$ cat config.mk
export PLATFORM = ihp-sg13g2
export DESIGN_NAME = restador_serial
export DESIGN_NICKNAME = d
export VERILOG_FILES = /design/src/rtl/restador_serial.sv
export SDC_FILE = /design/constraint.sdc
export NUM_CORES = 1
export LEC_CHECK = 0
export BUFFER_PORTS_ARGS = -buffer_cell sg13g2_buf_4
export CORE_MARGIN = 35
export CORE_UTILIZATION = 60
export CTS_CLUSTER_DIAMETER = 150
export CTS_CLUSTER_SIZE = 7
export DETAILED_ROUTE_END_ITERATION = 16
export GPL_TIMING_DRIVEN = 0
export PLACE_DENSITY = 0.86
export SETUP_SLACK_MARGIN = 0.4
export SYNTH_ARGS = -nofsm -noshare
export SYNTH_HDL_FRONTEND = slang
export SYNTH_SLANG_ARGS = --single-unit
$ cat constraint.sdc
create_clock -name clk -period 1.5 [get_ports clk]
set_input_delay 0.075 -clock clk [delete_from_list [all_inputs] [get_ports clk]]
set_output_delay 0.075 -clock clk [all_outputs]
set_load 0.02 [all_outputs]
$ cat src/rtl/restador_serial.sv
// Bit-serial N-bit subtractor (A - B), one full-subtractor cell plus a borrow flop.
// Optional macro RESTA_ABS_EN adds an ABS cycle that returns |A - B| with resta[N] = 0.
module restador_serial #(
    parameter int N = 5
) (
    input  logic         clk,
    input  logic         rst,
    input  logic         start,
    input  logic [N-1:0] A,
    input  logic [N-1:0] B,
    output logic         busy,
    output logic         done,
    output logic [N:0]   resta,
    output logic         bout,
    output logic         neg
);

    localparam int CW = $clog2(N + 1);

`ifdef RESTA_ABS_EN
    typedef enum logic [1:0] {S_IDLE, S_SHIFT, S_ABS, S_FIN} state_t;
`else
    typedef enum logic [1:0] {S_IDLE, S_SHIFT, S_FIN} state_t;
`endif

    state_t        r_state;
    logic [N-1:0]  r_a;
    logic [N-1:0]  r_b;
    logic [N-1:0]  r_diff;
    logic          r_borrow;
    logic [CW-1:0] r_cnt;

    logic          w_a;
    logic          w_b;
    logic          w_d;
    logic          w_bo;
    logic          w_last;
    logic [N-1:0]  w_diff_next;
    logic [N:0]    w_diff_ext;

    always_comb begin
        w_a         = r_a[0];
        w_b         = r_b[0];
        w_d         = w_a ^ w_b ^ r_borrow;
        w_bo        = (~w_a & w_b) | (~(w_a ^ w_b) & r_borrow);
        w_last      = (r_cnt == CW'(N - 1));
        // Shift through an (N+1)-bit concatenation so N=1 needs no empty slice.
        w_diff_ext  = {w_d, r_diff} >> 1;
        w_diff_next = w_diff_ext[N-1:0];
    end

`ifdef RESTA_ABS_EN
    logic [N-1:0] w_neg_diff;
    always_comb w_neg_diff = ~r_diff + N'(1);
`endif

    always_ff @(posedge clk) begin
        if (rst) begin
            r_state  <= S_IDLE;
            r_a      <= '0;
            r_b      <= '0;
            r_diff   <= '0;
            r_borrow <= 1'b0;
            r_cnt    <= '0;
            busy     <= 1'b0;
            done     <= 1'b0;
            resta    <= '0;
            bout     <= 1'b0;
            neg      <= 1'b0;
        end else begin
            case (r_state)
                S_IDLE: begin
                    if (start) begin
                        r_a      <= A;
                        r_b      <= B;
                        r_borrow <= 1'b0;
                        r_cnt    <= '0;
                        busy     <= 1'b1;
                        r_state  <= S_SHIFT;
                    end
                end
                S_SHIFT: begin
                    r_a      <= r_a >> 1;
                    r_b      <= r_b >> 1;
                    r_diff   <= w_diff_next;
                    r_borrow <= w_bo;
                    r_cnt    <= r_cnt + CW'(1);
                    if (w_last) begin
                        bout <= w_bo;
                        neg  <= w_bo;
`ifdef RESTA_ABS_EN
                        r_state <= S_ABS;
`else
                        resta   <= {w_bo, w_diff_next};
                        busy    <= 1'b0;
                        done    <= 1'b1;
                        r_state <= S_FIN;
`endif
                    end
                end
`ifdef RESTA_ABS_EN
                S_ABS: begin
                    resta   <= {1'b0, (r_borrow ? w_neg_diff : r_diff)};
                    busy    <= 1'b0;
                    done    <= 1'b1;
                    r_state <= S_FIN;
                end
`endif
                S_FIN: begin
                    done    <= 1'b0;
                    r_state <= S_IDLE;
                end
                default: r_state <= S_IDLE;
            endcase
        end
    end

endmodule

$ cat ihp-sg13g2_excerpts/config.mk
# From ihp-sg13g2/config.mk (excerpt)
# The design's config.mk overrides what is set with ?=.
export DONT_USE_CELLS += \
sg13g2_lgcp_1 \
sg13g2_sighold \
sg13g2_slgcp_1 \
sg13g2_dfrbp_2
export CORE_MARGIN ?= 17.5
export PLACE_DENSITY ?= 0.65
export MIN_ROUTING_LAYER    ?= Metal2
export MAX_ROUTING_LAYER    ?= Metal5
$ cat ihp-sg13g2_excerpts/tech.lef
# From ihp-sg13g2/lef/sg13g2_tech.lef (excerpt)
LAYER Metal2
  TYPE ROUTING ;
  DIRECTION VERTICAL ;
  PITCH 0.48 ;
  WIDTH 0.20 ;
END Metal2
LAYER Metal3
  TYPE ROUTING ;
  DIRECTION HORIZONTAL ;
  PITCH 0.42 ;
  WIDTH 0.20 ;
END Metal3
LAYER Metal4
  TYPE ROUTING ;
  DIRECTION VERTICAL ;
  PITCH 0.48 ;
  WIDTH 0.20 ;
END Metal4
LAYER Metal5
  TYPE ROUTING ;
  DIRECTION HORIZONTAL ;
  PITCH 0.42 ;
  WIDTH 0.20 ;
END Metal5
# From ihp-sg13g2/lef/sg13g2_stdcell.lef (excerpt)
SITE CoreSite
  CLASS CORE ;
  SIZE 0.48 BY 3.78 ;
END CoreSite
$ cat ihp-sg13g2_excerpts/setRC.tcl
# From ihp-sg13g2/setRC.tcl (excerpt)
# Resistance in kohm and capacitance in pF, per um of wire. Final timing uses extracted values instead.
set_layer_rc -layer Metal2 -resistance 2.53519E-03 -capacitance 1.69121E-04
set_layer_rc -layer Metal3 -resistance 1.54329E-03 -capacitance 1.82832E-04
set_layer_rc -layer Metal4 -resistance 6.31424E-04 -capacitance 1.66454E-04
set_layer_rc -layer Metal5 -resistance 6.84051E-04 -capacitance 8.57431E-05
set_wire_rc -signal -resistance 2.07259E-03 -capacitance 1.73072E-04
set_wire_rc -clock -resistance 2.48603E-03 -capacitance 1.44812E-04
$ cat ihp-sg13g2_excerpts/cells.lib
/* Excerpt of the cell library that the flow read, with its values unchanged. Cells: for some kinds
   of gate, the type with the most instances after synthesis (run 1). It also covers part of the
   worst setup path after synthesis (run 1). Delay tables are given for some arcs of that path, cut
   to the rows and columns near its slews and loads. Where several tables fit an arc's edges, the
   slowest sets its delay; tables that set no delay on this path are left out. Further tables are
   examples, with their first few index points only. Everything else is left out. */
/* ihp-sg13g2/lib/sg13g2_stdcell_typ_1p20V_25C.lib */
library (sg13g2_stdcell_typ_1p20V_25C) {
  delay_model : table_lookup;
  capacitive_load_unit (1,pf);
  leakage_power_unit : "1pW";
  time_unit : "1ns";
  voltage_unit : "1V";
  nom_temperature : 25;
  nom_voltage : 1.2;
  operating_conditions (sg13g2_stdcell_typ_1p20V_25C) {
    process : 1;
    temperature : 25;
    voltage : 1.2;
  }
  power_lut_template (POWER_7x7ds1) {
    variable_1 : input_transition_time;
    variable_2 : total_output_net_capacitance;
  }
  lu_table_template (TIMING_DELAY_7x7ds1) {
    variable_1 : input_net_transition;
    variable_2 : total_output_net_capacitance;
  }
  power_lut_template (passive_POWER_7x1ds1) {
    variable_1 : input_transition_time;
  }
  cell (sg13g2_buf_4) {
    area : 14.5152;
    pin (X) {
      direction : "output";
      function : "A";
      timing () {
        related_pin : "A";
        timing_sense : positive_unate;
        timing_type : combinational;
        cell_fall (TIMING_DELAY_7x7ds1) {
          index_1 ("0.0966, 0.174");
          index_2 ("0.001, 0.0936");
          values ( \
            "0.0998451, 0.165055", \
            "0.124525, 0.191821" \
          );
        }
      }
    }
    pin (A) {
      direction : "input";
      capacitance : 0.00370215;
    }
  }
  cell (sg13g2_dfrbpq_1) {
    area : 48.9888;
    cell_leakage_power : 510.516;
    pin (Q) {
      direction : "output";
      function : "IQ";
      timing () {
        related_pin : "CLK";
        timing_sense : non_unate;
        timing_type : rising_edge;
        cell_fall (TIMING_DELAY_7x7ds1) {
          index_1 ("0.0186, 0.0966, 0.174");
          index_2 ("0.001, 0.0234, 0.039");
          values ( \
            "0.154285, 0.209118, 0.243731", \
            "0.191894, 0.246853, 0.281603", \
            "0.217177, 0.272107, 0.306819" \
          );
        }
      }
    }
    pin (CLK) {
      direction : "input";
      capacitance : 0.00276968;
      internal_power () {
        rise_power (passive_POWER_7x1ds1) {
          index_1 ("0.0186, 0.0966");
          values ( \
            "0.0110468, 0.0106605" \
          );
        }
      }
    }
    pin (D) {
      direction : "input";
      capacitance : 0.00141962;
    }
    pin (RESET_B) {
      direction : "input";
      capacitance : 0.00508666;
    }
    ff (IQ,IQN) {
      clear : "RESET_B'";
      clocked_on : "CLK";
      next_state : "D";
    }
  }
  cell (sg13g2_mux2_1) {
    area : 18.144;
    cell_leakage_power : 246.339;
    pin (X) {
      direction : "output";
      function : "(!S*A0)+(S*A1)";
      timing () {
        related_pin : "S";
        timing_sense : negative_unate;
        timing_type : combinational;
        when : "(A0 * !A1)";
        cell_rise (TIMING_DELAY_7x7ds1) {
          index_1 ("0.0186, 0.0966");
          index_2 ("0.001, 0.0234");
          values ( \
            "0.115562, 0.184804", \
            "0.148863, 0.218209" \
          );
        }
      }
      internal_power () {
        related_pin : "S";
        rise_power (POWER_7x7ds1) {
          index_1 ("0.0186, 0.0966");
          index_2 ("0.001, 0.0234, 0.039");
          values ( \
            "0.00907677, 0.00945737, 0.00948487", \
            "0.00898543, 0.00934673, 0.00940513" \
          );
        }
      }
    }
    pin (A0) {
      direction : "input";
      capacitance : 0.00278055;
    }
    pin (A1) {
      direction : "input";
      capacitance : 0.00288461;
    }
    pin (S) {
      direction : "input";
      capacitance : 0.00505031;
    }
  }
  cell (sg13g2_nand4_1) {
    area : 10.8864;
    pin (Y) {
      direction : "output";
      function : "!(A*B*C*D)";
      timing () {
        related_pin : "D";
        timing_sense : negative_unate;
        timing_type : combinational;
        cell_fall (TIMING_DELAY_7x7ds1) {
          index_1 ("0.0186, 0.0966");
          index_2 ("0.001, 0.0234, 0.039");
          values ( \
            "0.0829563, 0.26089, 0.383439", \
            "0.108794, 0.289985, 0.412895" \
          );
        }
      }
    }
    pin (A) {
      direction : "input";
      capacitance : 0.00287103;
    }
    pin (B) {
      direction : "input";
      capacitance : 0.00301034;
    }
    pin (C) {
      direction : "input";
      capacitance : 0.00302907;
    }
    pin (D) {
      direction : "input";
      capacitance : 0.00299934;
    }
  }
  cell (sg13g2_nor2_1) {
    area : 7.2576;
    cell_leakage_power : 82.9235;
    pin (Y) {
      direction : "output";
      function : "!(A+B)";
    }
    pin (A) {
      direction : "input";
      capacitance : 0.00304068;
    }
    pin (B) {
      direction : "input";
      capacitance : 0.00291906;
    }
  }
  cell (sg13g2_nor2b_1) {
    area : 9.072;
    pin (Y) {
      direction : "output";
      function : "!(A+!B_N)";
      timing () {
        related_pin : "B_N";
        timing_sense : positive_unate;
        timing_type : combinational;
        cell_rise (TIMING_DELAY_7x7ds1) {
          index_1 ("0.0186, 0.0966");
          index_2 ("0.001, 0.0234");
          values ( \
            "0.0718906, 0.203199", \
            "0.105429, 0.236985" \
          );
        }
      }
    }
    pin (A) {
      direction : "input";
      capacitance : 0.00292348;
    }
    pin (B_N) {
      direction : "input";
      capacitance : 0.00226593;
    }
  }
}
# Word level (Yosys, flattened, before mapping)
# Index checks and enable logic that the tools add are counted.
[word_totals]
regBits = 30
input_bits = 13
out_inout_bits = 10
word_cells = 47
[op_classes]
addsub = 1
eq_ne = 5
mux = 16
bitwise_logic = 7
reduce_logical = 8
[op_table]
columns = ["op", "count"]
rows = [
  ["$pmux W5 S2", 2],
  ["$mux W5", 2],
  ["$reduce_and A2 Y1", 4],
  ["$pmux W1 S2", 3],
  ["$pmux W3 S2", 1],
  ["$mux W1", 4],
  ["$mux W2", 2],
  ["$ne A2 B2 Y1 const B", 2],
  ["$pmux W2 S2", 1],
  ["$reduce_bool A2 Y1", 2],
  ["$add A3 B1 Y3 const B", 1],
  ["$eq A3 B3 Y1 const B", 1],
  ["$mux W3", 1],
  ["$reduce_and A3 Y1", 1],
  ["$and A1 B1 Y1", 2],
  ["$eq A2 B1 Y1 const B", 1],
  ["$eq A2 B2 Y1 const B", 1],
  ["$logic_not A2 Y1", 1],
  ["$not A1 Y1", 2],
  ["$xor A1 B1 Y1", 2],
  ["$or A1 B1 Y1", 1],
]

# Logic depth before layout (Yosys ltp)
# Gate-level depths: netlist (run 1).
[depth]
ltp_word = 5
ltp_mapped = 6

# Least setup slack after synthesis (run 1)
# No wires, ideal clock.
[synth_path]
path_kind = "register -> register"
start = "reg r_state[1]"
end = "reg resta[1]"
setup_ns = 0.125
arrival_ns = 0.781
required_time_ns = 1.375
path_slack_ns = 0.594
stages_incl_launch_ff = 6
cell_sequence = "dfrbpq_1 > nor2_2 > nand4_1 > buf_4 > mux2_1 > nor2b_1"
[synth_via]
elab_chain_cells = 2
[synth_lines]
columns = ["item", "line_no", "text"]
rows = [
  ["start, declared", "26", "state_t r_state;"],
  ["start signal, assigned", "59", "r_state <= S_IDLE;"],
  ["start signal, assigned", "79", "r_state <= S_SHIFT;"],
  ["start signal, assigned", "97", "r_state <= S_FIN;"],
  ["$eq A2 B1 Y1", "71", "case (r_state)"],
  ["$reduce_and A2 Y1 (no line)", "n/a", ""],
  ["end signal, assigned", "94", "resta <= {w_bo, w_diff_next};"],
  ["end, declared", "13", "output logic [N:0] resta,"],
]
# No other way between the ends.
# A chain may end at the register's enable or synchronous reset.

# Final worst setup path (run 1)
[layout_path]
start = "reg r_state[0]"
end = "reg r_a[1]"
[layout_via]
elab_chain_cells = 3
word_cells_on_any_way = 6
cone_classes = "eq/ne: 2; mux: 1; reduce/logical: 3"
[layout_lines]
columns = ["item", "line_no", "text"]
rows = [
  ["$eq A2 B1 Y1 / $logic_not A2 Y1 (equally long branches)", "71", ""],
  ["$reduce_bool A2 Y1 (no line) / $ne A2 B2 Y1 (equally long branches)", "n/a", ""],
  ["$reduce_and A2 Y1 (no line)", "n/a", ""],
  ["end signal, assigned", "83", "r_a <= r_a >> 1;"],
  ["end, declared", "27", "logic [N-1:0] r_a;"],
]
# Several ways; a longest one is shown, not always the timed one.

# Cells and area after synthesis (run 1), for the excerpt's cell types
[synth_cell_usage]
columns = ["lib_cell", "count", "total_area_um2"]
rows = [
  ["dfrbpq_1", 28, 1371.7],
  ["nor2_1", 26, 188.7],
  ["mux2_1", 13, 235.9],
  ["nor2b_1", 6, 54.4],
  ["buf_4", 2, 29.0],
  ["nand4_1", 1, 10.9],
  ["other types (18)", 62, 564.2],
  ["all cells", 138, 2454.8],
]

# Slew, load and delay along the worst setup path after synthesis (run 1)
# No wires, ideal clock.
[synth_path_start]
path_kind = "register -> register"
launch_clk_at_ns = 0.0000
[synth_path_arcs]
columns = ["lib_cell", "arc", "edges", "input_slew_ns", "fanout", "load_pF", "arc_delay_ns"]
rows = [
  ["dfrbpq_1", "CLK to Q", "rise to fall", 0.0000, 7, 0.0258, 0.2054],
  ["nor2_2", "A to Y", "fall to rise", 0.0857, 2, 0.0060, 0.0760],
  ["nand4_1", "D to Y", "rise to fall", 0.0506, 2, 0.0086, 0.1540],
  ["buf_4", "A to X", "fall to fall", 0.1333, 10, 0.0343, 0.1354],
  ["mux2_1", "S to X", "fall to rise", 0.0442, 1, 0.0023, 0.1305],
  ["nor2b_1", "B_N to Y", "rise to rise", 0.0327, 1, 0.0014, 0.0804],
]
[synth_path_end]
arrival_ns = 0.7815
required_time_ns = 1.3754
path_slack_ns = 0.5939

==> summary.md, run 1 <==
| Metric | Value |
|---|---|
| Outcome | `finished clean` |
| CP Class | `flip-flop to flip-flop` |
| Area growth, synth to finish | `26.4%` |
| Syn_area_per_cell | `17.8 sq um` |
| CTS Buf Count | `5` |
| Vias per cell | `5.40` |
| Fin. Hold Viols | `0` |
| Ratio of final minimum period to clock period | `0.701` |
| Crit path arrival time | `1.12 ns` |
| CP Capture Type | `flip-flop` |
| Post-synth top cells | `dfrbpq_1 (28), nor2_1 (26), mux2_1 (13)` |
| Global-route wire length before repair | `7210 um` |
| Mux contribution to synthesized area | `0.0961` |
| Flops & latches, synth | `28` |
| Total power | `1.41 mW` |
| Area share of and/or/nand/nor cells after synthesis | `0.210` |
| Top_reg_cell synth | `dfrbpq_1` |
| Hold Crit Start | `rst` |
| Post-synthesis sequential area ratio | `0.559` |
| FF-to-FF End | `r_a[1]` |
| Clock Latency Late Sink | `0.21 ns` |
| Area fraction in compound gates after synthesis | `0.0761` |
| HP Class | `input port to flip-flop` |
| ANT nets after route | `0` |
| Row count | `16` |
| Mapped cell area | `2450 sq um` |
| CTS Root Cell | `buf_2` |
| Starting Density | `0.636` |
| Slack of the critical path | `0.448 ns` |
| Vias in the first global route | `1075` |
| Top cells by area, synth | `dfrbpq_1 (56%), mux2_1 (9.6%), nor2_1 (7.7%)` |
| Post-synth top area cell | `dfrbpq_1` |
| Die width | `134 um` |
| Leakage Power | `66.9 nW` |
| Metal2 Wirelength | `2670 um` |
| Relative slew slack | `0.867` |
| DRT iter0 DRCs | `60` |
| Remaining DRCs | `0` |
| Pins Over Slew Limit | `0` |
| # Taps | `0` |
| Least-Margin Pin Slew | `0.333 ns` |
| Xor/xnor share of the synthesized area | `0.0118` |
| Post-Synthesis Cells | `138` |
| Hold EP | `r_a[2]` |
| TritonCTS clock tree | `done` |
| WP data required | `1.57 ns` |
| VDD IR-drop max | `2.96 mV` |
| Post-DR wirelength/cell | `23.2 um` |
| Yosys top cell area share | `0.559` |
| Vias | `1097` |
| Total Wirelength | `4710 um` |
| Die area | `17900 sq um` |
| Maximum clock insertion buffer count | `2` |
| Gr ovfl total | `0` |
| GRT Util Overall | `0.0361` |
| Hold Path Stages | `2` |
| Place WS | `0.294 ns` |
| Ant. Diodes | `0` |
| Worst flop-to-flop path startpoint | `r_state[0]` |
| Worst Reg-to-Reg Cells | `6` |
| Number of max-fanout violations in the final report | `0` |
| Most frequent cell after synthesis | `dfrbpq_1` |
| Die Span Y | `134 um` |
| Sink Count | `28` |
| GP Congestion | `0.518` |
| Cts hold-fix bufs | `0` |
| Nets | `218` |
| Setup violations, final | `0` |
| Hold Slack | `0.0332 ns` |
| I/O pin total | `23` |
| Initial antenna violation count | `0` |
| Maximum clock rate | `950 MHz` |
| First-pass iteration count of the detailed router | `4` |
| Crit path max fanout | `8` |
| R2R setup slack | `0.45 ns` |
| Minimum clock period | `1.05 ns` |
| Layout Skew | `0.0102 ns` |
| Startpoint Class | `flip-flop` |
| Core area | `3860 sq um` |
| Largest net degree at the start of global routing | `9` |
| Post-Route Utilization | `0.804` |
| Fillers | `165` |
| Max cap viols | `0` |
| Setup TNS | `0 ns` |
| Synth cell types | `24` |
| Worst-path clk slew | `0.08 ns` |
| Largest family of logic cells by synthesized area | `simple AND/OR/NAND/NOR gates` |
| DR WL Metal3 | `1960 um` |
| CTS H-tree lvls | `2` |
| RSZ-0062 raised after global routing | `yes` |
| Share of layout cells above drive strength 1 | `0.187` |
| Post-DP HPWL | `3790 um` |
| Synth warn | `1` |
| Number of port buffers | `21` |
| Power density cells | `454 nW/um^2` |
| Metal4 wire length | `78 um` |
## per-layer routing
metal   vias up  part of all wire  global-route usage
Metal1      583                 -                   -
Metal2      496              0.57              0.0939
Metal3       18              0.42              0.0547
Metal4        0             0.017                   0
Metal5        -                 0                   0
## logic make-up after synthesis
kind of cell | Yosys count
simple gates | 63
flops | 28
compound gates | 20
mux | 13
buf+inv | 11
xor+xnor | 2
other cells | 1
## report_power, final
group / internal (mW) / total (mW) / switching (mW)
clock: 0.0676 / 0.217 / 0.149
combinational: 0.0689 / 0.140 / 0.0714
sequential: 1.04 / 1.05 / 0.0149
total: 1.17 / 1.41 / 0.235
## final cells by class
type / count / area, sq um / area share
Buffer: 9 / 98.0 / 0.0316
Clock buffer: 5 / 45.4 / 0.0146
Inverter: 2 / 10.9 / 0.00351
Multi-Input combinational cell: 98 / 967 / 0.312
Sequential cell: 28 / 1380 / 0.443
Tie cell: 28 / 203 / 0.0655
Timing Repair Buffer: 33 / 403 / 0.130
## metrics by stage
step	instance area, sq um	std cells
final	3100	203
after global routing	3100	203
after CTS	3060	198
after detailed placement	3000	192
after global placement	2960	186
after floorplan	2650	165
## flip-flops by register name (all words and copies together) (netlist names)
signal,cells
busy,1
r_diff,4
done,1
r_cnt,3
resta,6
r_b,5
r_a,5
r_borrow,1
r_state,2
## worst max-delay path by stage
stage,to,start,depth (start not counted)
3_5_place_dp,r_a[1],r_state[1],6
6_report,r_a[1],r_state[0],6
5_1_grt,r_a[1],r_state[0],6
4_1_cts,r_b[3],r_state[1],6
3_3_place_gp,resta[1],r_state[1],5
2_1_floorplan,resta[1],r_state[1],5
## cells in the final DEF (no fill, tap or decap)
cell type and instances:
a22oi_1 3, nor2b_1 6, buf_2 8, mux2_1 13, nor2_1 26, nor2b_2 1, xnor2_1 2, a21oi_1 12
dfrbpq_1 26, nor2_2 1, nand4_1 1, o21ai_1 5, tiehi 28, buf_8 1, or2_1 2, nand2_1 12
inv_1 2, and2_1 1, nand2b_1 2, nand3_1 2, nor3_1 8, dfrbpq_2 2, buf_4 24, buf_1 14
nand2b_2 1
## worst max-delay path, cell delays in order (launching register included)
cell      delay, ns
dfrbpq_1       0.21
buf_8          0.08
o21ai_1        0.18
buf_2          0.14
buf_2          0.13
nor2_1         0.07
nor3_1         0.10
## what timing repair did
| item | CTS | global route |
|---|---|---|
| pin swaps | 1 | 1 |
| endpoints found under the setup margin | 9 | 11 |
| setup buffers | 1 | 5 |
| gates resized for setup | 3 | 3 |
No activity file was read; power rests on OpenSTA's default activity.
==> run 2: changes to the inputs <==
Settings changed: ABC_AREA set to 1, CORE_UTILIZATION 60 to 50, PLACE_DENSITY 0.86 to 0.76.
Clock period 1.5 ns to 0.9 ns, I/O delays scaled along.
==> summary.md, run 2 <==
| Metric | Value |
|---|---|
| Power density cells | `703 nW/um^2 (+55%)` |
| ANT nets after route | `0 (unchanged)` |
| CP max-delay cell | `dfrbpq_2` |
| Layout Skew | `0.00667 ns (-0.00354 ns)` |
| Commonest non-fill, non-tap cell in the layout | `tiehi` |
| Relative slew slack | `0.918 (+0.0515)` |
| Post-route design area | `3790 sq um (+22%)` |
| Total Wirelength | `5650 um (+20%)` |
| # Taps | `0 (unchanged)` |
| Failing checks | `setup timing` |
| Max cap viols | `0 (unchanged)` |
| Least-Margin Pin Slew | `0.204 ns (-0.129 ns)` |
| Row count | `18 (+2)` |
| Synth warn | `1 (unchanged)` |
| Area growth, synth to finish | `50.0%` |
| Gr ovfl total | `0 (unchanged)` |
| Die Span Y | `141 um (+5.3%)` |
| Outcome | `finished with violations` |
| Crit path max fanout | `8 (unchanged)` |
| Remaining DRCs | `0 (unchanged)` |
| Top cells by area, synth | `dfrbpq_1 (54%), nand2_1 (11%), o21ai_1 (5.7%)` |
| DRT iter0 DRCs | `49 (-18%)` |
| Placed Cells | `215 (+12%)` |
| Post-synthesis sequential area ratio | `0.543 (-0.0161)` |
| Initial antenna violation count | `0 (unchanged)` |
| CP Class | `flip-flop to flip-flop` |
| Die area | `19900 sq um (+11%)` |
| CTS Root Cell | `buf_4` |
| Number of port buffers | `22 (+4.8%)` |
| Post-synth top cells | `nand2_1 (37), dfrbpq_1 (28), o21ai_1 (16)` |
| Largest register by flop count | `resta` |
| Post-synth top area cell | `dfrbpq_1` |
| Global-route wire length before repair | `8420 um (+17%)` |
| Setup TNS | `-0.0715 ns (-0.0715 ns)` |
| Vias per cell | `5.17 (-4.3%)` |
| Fin. Hold Viols | `0 (unchanged)` |
| Most frequent cells in the layout | `tiehi (28), nand2_1 (26), buf_1 (23)` |
| Startpoint Class | `flip-flop` |
| Largest registers | `resta x6, r_a x5, r_b x5` |
| Total power | `2.66 mW (+89%)` |
| Placed inst area | `3120 sq um (+4.2%)` |
| Nets | `263 (+21%)` |
| Max incr delay on CP | `0.22 ns (about the same)` |
| Core area | `4830 sq um (+25%)` |
| Slack of the critical path | `-0.0421 ns (-0.490 ns)` |
| First-pass iteration count of the detailed router | `6 (+2)` |
| Clock Latency Late Sink | `0.20 ns (about the same)` |
| HP Class | `input port to flip-flop` |
| Post-route insts no fill | `251 (+24%)` |
| Syn_area_per_cell | `15.8 sq um (-11%)` |
| Most frequent cell after synthesis | `nand2_1` |
| Setup violations, final | `3 (+3)` |
| WP data required | `0.97 ns (-0.60 ns)` |
| Maximum clock rate | `1060 MHz (+12%)` |
| Mapped cell area | `2530 sq um (+3.0%)` |
| Crit path arrival time | `1.01 ns (-0.11 ns)` |
| Max reg flops | `6 (unchanged)` |
| Pins Over Slew Limit | `0 (unchanged)` |
| I/O pin total | `23 (unchanged)` |
| CTS Buf Count | `5 (unchanged)` |
| VDD IR-drop max | `12.5 mV (+320%)` |
| Starting Density | `0.523 (-0.113)` |
| Sink Count | `28 (unchanged)` |
| Top_reg_cell synth | `dfrbpq_1` |
| Post-Route Utilization | `0.784 (-0.0194)` |
| Post-DR wirelength/cell | `22.5 um (-3.0%)` |
| TritonCTS clock tree | `done` |
| Hold Slack | `0.0459 ns (+0.0127 ns)` |
| Yosys top cell area share | `0.543 (-0.0161)` |
| Post-Synthesis Cells | `160 (+16%)` |
| Flops & latches, synth | `28 (unchanged)` |
| RSZ-0062 raised after global routing | `yes` |
| Vias in the first global route | `1307 (+22%)` |
| Post-DP HPWL | `3850 um (+1.6%)` |
| Leakage Power | `101 nW (+51%)` |
| Die width | `141 um (+5.3%)` |
| Ratio of final minimum period to clock period | `1.05 (+0.345)` |
| GP Congestion | `0.497 (-4.1%)` |
| GRT Util Overall | `0.0380 (+0.00191)` |
| Synth cell types | `23 (-4.2%)` |
| CP cell instances | `inv_4 > nor2_2 > buf_2 > buf_8 > buf_16 > nand2_2 > nand3_1 > nor2b_1` |
| Crit path buffers/inverters | `4 (+1)` |
| Place WS | `-0.148 ns (-0.442 ns)` |
| Number of max-fanout violations in the final report | `0 (unchanged)` |
| Family with the most delay on the worst path | `simple AND/OR/NAND/NOR gates` |
| Worst-path clk slew | `0.06 ns (-0.02 ns)` |
| Ant. Diodes | `0 (unchanged)` |
| Largest net degree at the start of global routing | `9 (unchanged)` |
| Minimum clock period | `0.942 ns (-0.110 ns)` |
| Vias | `1298 (+18%)` |
| R2R setup slack | `-0.04 ns (-0.49 ns)` |
| CP Capture Type | `flip-flop` |
| CTS H-tree lvls | `2 (unchanged)` |
| Maximum clock insertion buffer count | `2 (unchanged)` |
| Share of layout cells above drive strength 1 | `0.367 (+0.179)` |
==> run 2: cell types whose count changed after synthesis, sizes merged, moves of 2 or more <==
| cell | change |
|---|---|
| a21oi | +3 |
| nand3 | +8 |
| nor2 | -15 |
| xnor2 | -2 |
| nor2b | +5 |
| mux2 | -13 |
| o21ai | +11 |
| nor3 | -7 |
| or2 | -2 |
| nand2 | +28 |
| inv | +9 |
==> run 2: cells by family (layout without fill, tap and decap cells) <==
kind of cell,count (synthesis),count (layout),share of synthesized area
simple gates,79,79,0.263
compound gates,33,33,0.122
flops,28,28,0.543
buf+inv,19,83,0.0689
other cells,1,28,0.00287
==> run 2: cell type report <==
class | count | area (sq um)
tie cells | 28 | 203
inverters | 11 | 70.8
repair buffers | 56 | 862
multi-input cells | 112 | 1060
plain buffers | 8 | 116
clock buffers | 8 | 94.3
fillers | 198 | 1040
flip-flops and latches | 28 | 1390
==> run 2: timing repair <==
action                     4_1_cts  5_1_grt
hold endpoints to repair         1        0
hold buffers                     1        0
resized for setup               45       12
setup endpoints to repair       38       38
pin swaps                       12        7
setup buffers                   22        5
==> run 2: where the power goes <==
group          total, mW  internal [mW]  switching (mW)
sequential          1.79           1.76          0.0342
clock              0.521          0.243           0.278
combinational      0.351          0.191           0.160
total               2.66           2.19           0.472
==> run 2: routing by layer <==
layer   part of all wire  GRT usage  up-vias  wire length (um)
Metal4             0.025          0        0               142
Metal3              0.38     0.0543       34              2150
Metal5                 0          0        -                 0
Metal2              0.59      0.103      569              3360
Metal1                 -          -      695                 -
==> run 2: path summary, 6_finish.rpt <==
kind / end / cells after the start / start
max reg2reg: r_b[1] / 8 / r_state[0]
min: r_b[4] / 3 / B[4]
min reg2reg: r_diff[1] / 2 / r_diff[1]
max: r_b[1] / 8 / r_state[0]
==> run 2: tightest hold or removal path, stage by stage <==
cell and delay [ns]:
buf_4 0.06, a22oi_1 0.08, nor2_1 0.04
